$ cat config.mk
export PLATFORM = ihp-sg13g2
export DESIGN_NAME = quiz_turn_arbiter
export DESIGN_NICKNAME = d
export VERILOG_FILES = /design/src/rtl/quiz_turn_arbiter.sv
export SDC_FILE = /design/constraint.sdc
export NUM_CORES = 1
export LEC_CHECK = 0
export ABC_AREA = 1
export BUFFER_PORTS_ARGS = -buffer_cell sg13g2_buf_4
export CORE_MARGIN = 20
export CORE_UTILIZATION = 43
export DETAILED_ROUTE_END_ITERATION = 8
export GPL_ROUTABILITY_DRIVEN = 1
export PLACE_DENSITY = 0.75
export SYNTH_ARGS = -nofsm -noshare
export SYNTH_HDL_FRONTEND = slang
export SYNTH_SLANG_ARGS = --single-unit
export TNS_END_PERCENT = 100
$ cat constraint.sdc
create_clock -name clk_i -period 2.9 [get_ports clk_i]
set_input_delay 0.58 -clock clk_i [delete_from_list [all_inputs] [get_ports clk_i]]
set_output_delay 0.58 -clock clk_i [all_outputs]
set_load 0.05 [all_outputs]
$ cat src/rtl/quiz_turn_arbiter.sv
// quiz_turn_arbiter: two-player buzzer arbiter and answer-turn sequencer.
// Opens a buzz window after the question is shown, grants one answer turn at a
// time, counts down each window in seconds, locks out wrong/timed-out players
// and keeps saturating BCD scores.
// Optional feature macro: QUIZ_ROTATE_PRIORITY_EN -- round-robin tie-break for
// simultaneous buzzes (otherwise player A always wins a tie).
module quiz_turn_arbiter #(
   parameter int TICK_DIV   = 50_000_000,
   parameter int ANSWER_SEC = 9,
   parameter int OPEN_SEC   = 9
) (
   input  logic       clk_i,
   input  logic       rst_i,
   input  logic       round_start_i,
   input  logic       abort_i,
   input  logic [1:0] buzz_i,
   input  logic       judge_valid_i,
   input  logic       judge_ok_i,
   input  logic       score_clr_i,
   output logic [2:0] state_o,
   output logic [1:0] grant_o,
   output logic [1:0] lock_o,
   output logic [3:0] time_left_o,
   output logic       round_done_o,
   output logic [1:0] winner_o,
   output logic [3:0] score_a_o,
   output logic [3:0] score_b_o
);

   localparam int CW = (TICK_DIV > 1) ? $clog2(TICK_DIV) : 1;

   typedef enum logic [2:0] {
      S_IDLE   = 3'd0,
      S_OPEN   = 3'd1,
      S_ANSWER = 3'd2,
      S_DONE   = 3'd3
   } state_t;

   state_t          state_q, state_d;
   logic [1:0]      grant_q, grant_d;
   logic [1:0]      lock_q, lock_d;
   logic [3:0]      time_q, time_d;
   logic [1:0]      winner_q, winner_d;
   logic            round_done_q;
   logic [3:0]      score_a_q, score_b_q;
   logic [CW-1:0]   cnt_q, cnt_d;
   logic            active, tick, expire;
   logic [1:0]      valid_buzz;
   logic            inc_a, inc_b;
`ifdef QUIZ_ROTATE_PRIORITY_EN
   logic            ptr_q, ptr_d;  // 0 = A preferred on a tie, 1 = B
`endif

   assign active     = (state_q == S_OPEN) || (state_q == S_ANSWER);
   assign tick       = active && (cnt_q == CW'(TICK_DIV - 1));
   assign expire     = tick && (time_q == 4'd1);
   assign valid_buzz = buzz_i & ~lock_q;

   // Next-state, turn, lockout and countdown decisions; abort overrides all.
   always_comb begin
      state_d  = state_q;
      grant_d  = grant_q;
      lock_d   = lock_q;
      time_d   = time_q;
      winner_d = winner_q;
      inc_a    = 1'b0;
      inc_b    = 1'b0;
`ifdef QUIZ_ROTATE_PRIORITY_EN
      ptr_d    = ptr_q;
`endif
      if (abort_i && (state_q != S_IDLE)) begin
         state_d  = S_IDLE;
         grant_d  = 2'b00;
         lock_d   = 2'b00;
         time_d   = 4'd0;
         winner_d = 2'b00;
      end else begin
         case (state_q)
            S_IDLE: begin
               if (round_start_i) begin
                  state_d  = S_OPEN;
                  grant_d  = 2'b00;
                  lock_d   = 2'b00;
                  winner_d = 2'b00;
                  time_d   = 4'(OPEN_SEC);
               end
            end
            S_OPEN: begin
               // A buzz landing on the expiry edge still takes the turn.
               if (valid_buzz != 2'b00) begin
                  state_d = S_ANSWER;
                  time_d  = 4'(ANSWER_SEC);
                  if (valid_buzz == 2'b11) begin
`ifdef QUIZ_ROTATE_PRIORITY_EN
                     grant_d = ptr_q ? 2'b10 : 2'b01;
                     ptr_d   = ~ptr_q;
`else
                     grant_d = 2'b01;
`endif
                  end else begin
                     grant_d = valid_buzz;
                  end
               end else if (expire) begin
                  state_d  = S_DONE;
                  time_d   = 4'd0;
                  winner_d = 2'b00;
               end else if (tick) begin
                  time_d = time_q - 4'd1;
               end
            end
            S_ANSWER: begin
               if (judge_valid_i && judge_ok_i) begin
                  state_d  = S_DONE;
                  winner_d = grant_q;
                  inc_a    = grant_q[0];
                  inc_b    = grant_q[1];
                  grant_d  = 2'b00;
                  time_d   = 4'd0;
               end else if (judge_valid_i || expire) begin
                  lock_d  = lock_q | grant_q;
                  grant_d = 2'b00;
                  if (lock_d != 2'b11) begin
                     state_d = S_OPEN;
                     time_d  = 4'(OPEN_SEC);
                  end else begin
                     state_d  = S_DONE;
                     time_d   = 4'd0;
                     winner_d = 2'b00;
                  end
               end else if (tick) begin
                  time_d = time_q - 4'd1;
               end
            end
            S_DONE: begin
               state_d = S_IDLE;
            end
            default: begin
               state_d = S_IDLE;
            end
         endcase
      end
   end

   // Seconds prescaler: restarts on every window entry, wraps on each tick.
   always_comb begin
      cnt_d = cnt_q + CW'(1);
      if (!active || (state_d != state_q) || tick) begin
         cnt_d = '0;
      end
   end

   // Round state registers; ROUND_DONE is high exactly while DONE is shown.
   always_ff @(posedge clk_i) begin
      if (rst_i) begin
         state_q      <= S_IDLE;
         grant_q      <= 2'b00;
         lock_q       <= 2'b00;
         time_q       <= 4'd0;
         winner_q     <= 2'b00;
         round_done_q <= 1'b0;
         cnt_q        <= '0;
      end else begin
         state_q      <= state_d;
         grant_q      <= grant_d;
         lock_q       <= lock_d;
         time_q       <= time_d;
         winner_q     <= winner_d;
         round_done_q <= (state_d == S_DONE);
         cnt_q        <= cnt_d;
      end
   end

   // Saturating scores; a clear beats a same-cycle increment.
   always_ff @(posedge clk_i) begin
      if (rst_i || score_clr_i) begin
         score_a_q <= 4'd0;
         score_b_q <= 4'd0;
      end else begin
         if (inc_a && (score_a_q != 4'd9)) score_a_q <= score_a_q + 4'd1;
         if (inc_b && (score_b_q != 4'd9)) score_b_q <= score_b_q + 4'd1;
      end
   end

`ifdef QUIZ_ROTATE_PRIORITY_EN
   // Tie-break pointer: starts at A, flips after every tie grant.
   always_ff @(posedge clk_i) begin
      if (rst_i) ptr_q <= 1'b0;
      else       ptr_q <= ptr_d;
   end
`endif

   assign state_o      = state_q;
   assign grant_o      = grant_q;
   assign lock_o       = lock_q;
   assign time_left_o  = time_q;
   assign round_done_o = round_done_q;
   assign winner_o     = winner_q;
   assign score_a_o    = score_a_q;
   assign score_b_o    = score_b_q;

endmodule

==> results of run 1 <==
==> power by group <==
part,switching (mW),total [mW],internal (mW)
combinational,0.0640,0.0947,0.0306
clock,0.137,0.253,0.115
sequential,0.00748,0.894,0.887
==> worst max path at each step <==
stage / start / endpoint / cells after the start
global route: cnt_q[0] / cnt_q[4] / 14
floorplan: judge_ok_i / cnt_q[20] / 14
finish: cnt_q[0] / cnt_q[4] / 14
global placement: judge_valid_i / cnt_q[4] / 15
CTS: cnt_q[0] / cnt_q[4] / 14
detailed placement: cnt_q[0] / cnt_q[4] / 14
==> routing by layer <==
| metal | share of wire | track usage |
|---|---|---|
| Metal5 | 0 | 0 |
| Metal3 | 0.44 | 0.0844 |
| Metal2 | 0.53 | 0.119 |
| Metal4 | 0.027 | 0 |
==> logic make-up after synthesis <==
family | after synthesis | synth area share
compound gates | 29 | 0.0592
xor+xnor | 17 | 0.0540
buf+inv | 56 | 0.0759
flops | 47 | 0.504
other cells | 2 | 0.00318
simple gates | 169 | 0.304
==> synth_stat cells (all sizes together) <==
| library cell | number |
|---|---|
| or2 | 1 |
| xnor2 | 15 |
| nor2b | 4 |
| inv | 49 |
| nand2b | 7 |
| nand4 | 9 |
| dfrbpq | 47 |
| a21oi | 19 |
| and2 | 3 |
| o21ai | 8 |
| nand3 | 19 |
| buf | 7 |
| nand2 | 50 |
| a22oi | 1 |
| tiehi | 1 |
| tielo | 1 |
| a221oi | 1 |
| nand3b | 1 |
| xor2 | 2 |
| nor3 | 18 |
| nor2 | 56 |
| nor4 | 1 |
==> final cells by class <==
type | count | area, sq um | share of cell area
Inverter | 49 | 272 | 0.0501
Tie cell | 48 | 348 | 0.0641
Clock inverter | 1 | 5.44 | 0.00100
Clock buffer | 9 | 131 | 0.0240
Multi-Input combinational cell | 215 | 1910 | 0.350
Timing Repair Buffer | 36 | 472 | 0.0868
Sequential cell | 47 | 2300 | 0.424
==> state kept, by name, indices dropped and copies added, names as in the netlist <==
| name | cells |
|---|---|
| cnt_q | 26 |
| grant_o | 2 |
| lock_o | 2 |
| round_done_o | 1 |
| score_a_o | 4 |
| score_b_o | 4 |
| state_o | 2 |
| time_left_o | 4 |
| winner_o | 2 |
==> per-stage QoR <==
| stage | std cells | power [mW] | hold WS [ps] | setup slack, ps | area (sq um) |
|---|---|---|---|---|---|
| final | 405 | 1.24 | 302 | 791 | 5440 |
| after detailed placement | 395 | 1.00 | 289 | 815 | 5300 |
| after CTS | 405 | 1.25 | 302 | 776 | 5440 |
| after global routing | 405 | 1.29 | 327 | 518 | 5440 |
| after floorplan | 366 | 0.969 | 269 | 1320 | 4900 |
| after global placement | 395 | 0.999 | 279 | 821 | 5300 |
==> cell usage in the layout, fill, tap and decap left out, types with 2 or more instances in the layout <==
cell type   n
nor3_1     15
nand3_1    19
inv_1      49
xnor2_1    15
nand2_1    49
nand2b_1    7
buf_1       7
dfrbpq_1   47
tiehi      47
nor3_2      3
a21oi_1    19
nand4_1     9
o21ai_1     8
nor2_1     56
xor2_1      2
nor2b_1     4
and2_1      3
buf_4      38
==> key figures, run 1 <==
STA
  – Least-Margin Pin Slew: between 200 and 300 ps
  – RSZ-0062 raised after global routing: no
  – # setup viols final: 0
  – Max-fanout violation count: 0
  – TNS Setup: 0 ps
  – Min Tclk post-route: 2110 ps
  – Skew final: between 8 and 9 ps
  – Max-slew headroom: 0.892
  – Max Clk Rate: 0.474 GHz
  – Part of the cycle the worst path needs: 0.727
  – Final Hold Viols: 0
  – Final Slew Violations: 0

Critical path
  – WS Path Type: flop to flop
  – CP Capture Type: flop
  – Delay-heaviest family, CP: simple AND/OR/NAND/NOR gates
  – FF-to-FF End: cnt_q[4]
  – Crit path max-delay cell type: nand3_1
  – CP Max Fanout: 7
  – R2R cell count: 14
  – Largest stage delay on the critical path: ~230 ps
  – R2R Path Start: cnt_q[0]
  – Worst EP arrival: about 2200 ps
  – WP data required: 2990 ps
  – Critical path buffer and inverter count: 2
  – Crit path cell chain: nand2_2, nor3_2, nand3_1, nor2b_1, nand3_1, nand3_1, nand2_1, nand2_1, nand2_1, nand2_1, nand3_1, buf_1, buf_1, nor2_1
  – CP Launch Type: flop
  – Worst reg2reg setup slack: approximately 800 ps

Placement
  – Port Buffer Count: 29
  – Placer Congestion: slightly below 0.5
  – Post-DP HPWL: 5640 um

Clocking
  – Total setup buffers inserted after CTS: 0
  – CTS clock-pin slew for the worst setup and hold paths: ~40 ps
  – H-tree depth: 3
  – Root Buffer: buf_4
  – CTS Buf Count: 9
  – Hold_buf cts: 0
  – Worst skew pair latency: 230 ps
  – Resize count post-CTS: 0
  – Maximum clock insertion buffer count: 2
  – CTS tree: done
  – Clock Sinks: 47

Synth
  – Syn Inst Count: 320
  – Sequential-to-total area share from yosys stat: 0.504
  – Largest area contributor in the netlist: dfrbpq_1
  – Ys Warns: 1
  – Largest cells by area after synthesis: dfrbpq_1 50%, nor2_1 8.9%, nand2_1 7.8%
  – Yosys top cell area share: 0.504
  – Yosys cell types: 27
  – #FFs+latches synth: 47
  – Syn Area/Cell: 14.3 sq um
  – Mapped Area: 0.00457 sq mm

Global route
  – Pin count of the biggest net entering global routing: 9
  – Initial antenna violation count: 0
  – Global-route wire length before repair: 11500 um
  – Vias in the first global route: approximately 2.1k
  – Total GRT Usage: 0.0500
  – GRT overflow: 0

Route
  – Residual DRC: 0
  – Wirelength per Cell: 17.5 um
  – Drt pass-1 iters: 4
  – Wire length on Metal4: 189 um
  – Via count: 2045
  – Via density: around 5
  – Drt first-iter violations: 90
  – Wire length on Metal2: 3770 um
  – DR WL Metal3: ~3100 um
  – Antenna-violating nets left: 0
  – DRT Wirelength: 7080 um

Hold path
  – Hold endpoint: cnt_q[0]
  – Hold Crit Depth: 1
  – Hold path startpoint: cnt_q[0]
  – Hold Path Class: flop to flop

Floorplanning
  – Die area: 0.0205 sq mm
  – IO Pins: 31
  – Starting Density: 0.453
  – Die X: around 140 um
  – Site row count: 26
  – Die Y-Extent: 143 um
  – Tapcell Cnt: 0
  – Core area: 0.0101 sq mm

Layout
  – Layout Nets: 415
  – # fillers: 616
  – # diodes: 0
  – Ratio of cells with drive above 1 in the final layout: 0.106
  – Area delta synth->final: 19.0%
  – Final Util: 0.538

Status
  – Outcome: finished, final reports clean

Pwr
  – Lkg Pwr: 303 nW
  – PwrDens: 228 mW/mm^2
  – Maximum vdd drop: 5.86 mV

Job
  – Max Cap Viol: 0
Power figures use the tool's default switching activity.
==> run 2: changes to the inputs <==
PLACE_DENSITY = 0.77   (was 0.75)
clock period = 1.8 ns   (was 2.9 ns; I/O delays follow)
==> key figures, run 2 (synthesis gave the netlist of run 1 again) <==
Floorplanning
  – Tapcell Cnt: 0
  – IO Pins: 31
  – Site row count: 26
  – Die area: 0.0205 sq mm
  – Die Y-Extent: 143 um
  – Core area: 0.0101 sq mm
  – Starting Density: 0.453
  – Die X: about 140 um

STA
  – Part of the cycle the worst path needs: 0.915
  – # setup viols final: 0
  – Max-slew headroom: 0.904
  – Final Hold Viols: 0
  – Max-fanout violation count: 0
  – Min Tclk post-route: about 1600 ps
  – TNS Setup: 0 ps
  – Final Slew Violations: 0
  – Skew final: 5.99 ps
  – Least-Margin Pin Slew: ~240 ps
  – Max Clk Rate: 0.607 GHz

Layout
  – # diodes: 0
  – Largest register FFs: 26
  – # fillers: 585
  – Ratio of cells with drive above 1 in the final layout: 0.132
  – Layout Nets: 427
  – Area delta synth->final: 22.1%
  – Fin cells: 417
  – Commonest non-fill, non-tap cell in the layout: nor2_1
  – Commonest non-fill, non-tap cells in the layout: 54 x nor2_1, 49 x inv_1, 49 x nand2_1
  – Final Util: 0.553
  – Top reg by flops: cnt_q

Pwr
  – Total power: 2.01 mW
  – PwrDens: roughly 360 mW/mm^2
  – Lkg Pwr: a little over 300 nW
  – Maximum vdd drop: 3.77 mV

Route
  – Drt pass-1 iters: 4
  – Wirelength per Cell: 17.6 um
  – DRT Wirelength: around 7300 um
  – Antenna-violating nets left: 0
  – Via density: 5.10
  – Via count: 2127
  – Residual DRC: 0
  – Drt first-iter violations: between 100 and 150

Global route
  – GRT overflow: 0
  – Global-route wire length before repair: about 12000 um
  – Pin count of the biggest net entering global routing: 9
  – Initial antenna violation count: 0
  – Vias in the first global route: 2107
  – Total GRT Usage: 0.0514

Placement
  – Placed Cells: 403
  – Port Buffer Count: 29
  – Post-DP HPWL: 5850 um
  – Placer Congestion: 0.487

Clocking
  – Worst skew pair latency: around 230 ps
  – H-tree depth: 3
  – CTS clock-pin slew for the worst setup and hold paths: 50 ps
  – Hold_buf cts: 0
  – CTS Buf Count: 9
  – Root Buffer: buf_4
  – Maximum clock insertion buffer count: 2
  – Clock Sinks: 47
  – CTS tree: done

Critical path
  – FF-to-FF End: cnt_q[25]
  – CP Max Fanout: 8
  – WS Path Type: flop to flop
  – Worst EP arrival: 1750 ps
  – R2R Path Start: cnt_q[1]
  – WP data required: between 1500 and 2000 ps
  – CP Launch Type: flop
  – R2R cell count: 14
  – Worst reg2reg setup slack: 150 ps
  – CP Capture Type: flop

Status
  – Outcome: finished, final reports clean

Hold path
  – Hold path startpoint: rst_i
  – Hold Path Class: input pin to flop
  – Hold Crit Depth: 2
  – Hold endpoint: state_o[1]

Job
  – Max Cap Viol: 0
## run 2: where the power goes
part / internal (mW) / switching [mW]
Clock: 0.186 / 0.225
Sequential: 1.43 / 0.0120
Combinational: 0.0529 / 0.107
## run 2: worst max-delay path by stage
stage / cells past startpoint / start / slack, ps / end
3_5_place_dp: 13 / cnt_q[20] / 60 / cnt_q[25]
6_report: 14 / cnt_q[1] / 150 / cnt_q[25]
2_1_floorplan: 14 / state_o[0] / 220 / cnt_q[20]
3_3_place_gp: 13 / cnt_q[20] / 150 / cnt_q[25]
4_1_cts: 13 / cnt_q[20] / 40 / cnt_q[25]
5_1_grt: 14 / cnt_q[22] / -2 / cnt_q[17]
## run 2: metrics by stage
stage / hold slack (ps) / instance area (sq um) / worst slack [ps]
after floorplan: 269 / 4900 / 223
after CTS: 276 / 5510 / 40.0
after detailed placement: 295 / 5370 / 60.6
final: 288 / 5580 / 153
after global routing: 271 / 5580 / -1.80
after global placement: 281 / 5370 / 148
## run 2: worst max-delay path, stage by stage, from the launching register on
cell and delay (ps):
dfrbpq_2 200, nand2_2 60, nor3_2 120, nand3_1 120, nor2b_1 110, nand3_1 140
buf_1 110, nor2_1 60, nor2b_1 40, nand2_1 40, nand3_1 70, nand2_1 50
nand3_1 170, buf_4 150, a21oi_1 70
## run 2: metal layers
layer / vias to the layer above / GRT usage / routed length [um]
Metal5: - / 0 / 0
Metal3: 33 / 0.0801 / 3100
Metal1: 1196 / - / -
Metal4: 0 / 0 / 187
Metal2: 898 / 0.132 / 4050
## run 2: final cells by class
class                      count  area, sq um  area share
inverter                      49          272      0.0488
tie                           48          348      0.0624
clock inverter                 1         5.44    0.000976
sequential                    47         2310       0.414
timing repair buffer          48          599       0.107
multi-input combinational    215         1910       0.343
clock buffer                   9          131      0.0234
## run 2: timing repair
action                     4_1_cts  5_1_grt
hold endpoints to repair         0        0
setup buffers                    0        4
setup endpoints to repair        0       25
gates resized for setup          0       14
==> run 3: changes to the inputs <==
CTS_BUF_LIST = sg13g2_buf_8   (was not set)
REMOVE_ABC_BUFFERS = 1   (was not set)
==> key figures, run 3 (synthesis gave the netlist of run 1 again) <==
Hold path
  – Hold Path Class: flop to flop

Pwr
  – Clock network power share: 0.277
  – Total power: ~2.2 mW
  – Psw: approximately 360 uW
  – Comb pwr share: 0.072
  – Sw frac: 0.164
  – Lkg Pwr: around 300 nW
  – Maximum vdd drop: 2.66 mV
  – Seq pwr share: 0.651
  – PwrDens: between 300 and 400 mW/mm^2
  – P_int: 1.86 mW

Layout
  – Final Util: 0.563
  – Top reg by flops: cnt_q
  – Largest register FFs: 26
  – # diodes: 0
  – Commonest non-fill, non-tap cell in the layout: nor2_1
  – Commonest non-fill, non-tap cells in the layout: 52 x nor2_1, 49 x inv_1, 48 x nand2_1
  – Area delta synth->final: 24.5%
  – Layout Nets: ~430
  – Ratio of cells with drive above 1 in the final layout: 0.137

Route
  – Wirelength per Cell: 17.3 um
  – Via density: 5.04
  – Residual DRC: 0
  – Wire length on Metal2: 4140 um
  – Drt pass-1 iters: 4
  – Drt first-iter violations: around 120
  – Via count: 2126
  – DRT Wirelength: roughly 7300 um
  – DR WL Metal3: 2930 um
  – Wire length on Metal4: 222 um
  – Antenna-violating nets left: 0

Global route
  – GRT overflow: 0
  – Initial antenna violation count: 0
  – Metal4 Track Usage GR: 0
  – Vias in the first global route: 2149
  – Total GRT Usage: 0.0517
  – Metal2 GRT Util: 0.138
  – Global-route wire length before repair: ~12000 um
  – Routing usage on Metal3: 0.0761
  – Gr busiest metal: Metal2
  – Pin count of the biggest net entering global routing: 9

Floorplanning
  – Tapcell Cnt: 0
  – IO Pins: 31
  – Starting Density: 0.453
  – Core area: 0.0101 sq mm
  – Die Y-Extent: 143 um
  – Die X: roughly 140 um
  – Die area: slightly above 0.02 sq mm
  – Site row count: 26

STA
  – # setup viols final: 0
  – Max-slew headroom: 0.899
  – Final Slew Violations: 0
  – Least-Margin Pin Slew: around 250 ps
  – Final Hold Viols: 0
  – Part of the cycle the worst path needs: 0.933
  – Max Clk Rate: 0.595 GHz
  – Max-fanout violation count: 0
  – Min Tclk post-route: 1680 ps
  – Skew final: 2.64 ps

Placement
  – Post-DP HPWL: 5670 um
  – Placer Congestion: between 0.4 and 0.5
  – Port Buffer Count: 29

Job
  – Max Cap Viol: 0

Clocking
  – Worst skew pair latency: ~170 ps
  – H-tree depth: 3
  – CTS tree: done
  – Root Buffer: buf_8
  – Hold_buf cts: 0
  – Clock Sinks: 47
  – CTS Buf Count: 9
  – CTS clock-pin slew for the worst setup and hold paths: ~30 ps
  – Maximum clock insertion buffer count: 2

Critical path
  – Worst reg2reg setup slack: 120 ps
  – Critical path buffer and inverter count: 3
  – Delay-heaviest family, CP: simple AND/OR/NAND/NOR gates
  – WS Path Type: flop to flop
  – Worst EP arrival: 1730 ps
  – CP Capture Type: flop
  – Crit path cell chain: nand2_2, nor3_2, buf_1, nand4_1, nor3_2, nand4_1, buf_2, buf_1, nor2_1, nand2_1, o21ai_1, nand2b_1, nor2_2
  – Largest stage delay on the critical path: 200 ps
  – CP Launch Type: flop
  – WP data required: 1850 ps
  – Crit path max-delay cell type: dfrbpq_2
  – CP Max Fanout: 5

Status
  – Outcome: finished, final reports clean
[run 3: cell count changes in the layout (fill, tap and decap cells not counted), moves of 3 or more]
cell	delta
buf_1	+3
buf_2	+5
buf_4	-11
buf_8	+8
dfrbpq_1	+3
dfrbpq_2	-3
[run 3: worst reg2reg max path: cells and delay by family, from the launching register on]
kind,cells,stage delay (ps)
AOI/OAI and AO/OA,1,110
buffers and inverters,3,310
DFF,1,200
and+or+nand+nor,9,930
[run 3: cell type report]
cell class | count | area [sq um]
Fill cell | 571 | 4410
Clock inverter | 1 | 5.44
Sequential cell | 47 | 2310
Timing Repair Buffer | 53 | 613
Inverter | 49 | 272
Tie cell | 48 | 348
Multi-Input combinational cell | 215 | 1930
Clock buffer | 9 | 212
[run 3: repair_timing]
action / CTS / global route
endpoints found under the setup margin: 11 / 26
setup buffers: 1 / 12
pin swaps: 1 / 7
gates resized for setup: 1 / 12
[run 3: final timing paths]
path              depth (start not counted)         to       from
setup / recovery                         13  cnt_q[15]   cnt_q[1]
hold / removal                            2  cnt_q[23]  cnt_q[23]
setup reg to reg                         13  cnt_q[15]   cnt_q[1]
hold reg to reg                           2  cnt_q[23]  cnt_q[23]
[run 3: per-stage QoR]
step	cells	area, sq um	setup WS (ps)	TNS (ps)	hold slack (ps)
6_report	422	5690	121	0	303
5_1_grt	422	5690	-58.3	-1270	323
4_1_cts	410	5560	8.29	0	310
3_5_place_dp	399	5330	-30.1	-89.0	301
3_3_place_gp	399	5330	101	0	279
2_1_floorplan	359	4830	-110	-2110	270
[run 3: routing by layer]
| layer | up-vias | share of wire |
|---|---|---|
| Metal5 | - | 0.0038 |
| Metal4 | 2 | 0.030 |
| Metal3 | 38 | 0.40 |
| Metal2 | 884 | 0.57 |
| Metal1 | 1202 | - |
[run 3: power by group through the flow]
| stage | Sequential [mW] | Clock, mW | Combinational (mW) |
|---|---|---|---|
| 2_1_floorplan | 1.48 | 0 | 0.0780 |
| 3_3_place_gp | 1.46 | 0 | 0.150 |
| 4_1_cts | 1.45 | 0.640 | 0.153 |
| 5_1_grt | 1.45 | 0.678 | 0.175 |
| 3_5_place_dp | 1.46 | 0 | 0.152 |
| 6_report | 1.45 | 0.615 | 0.159 |
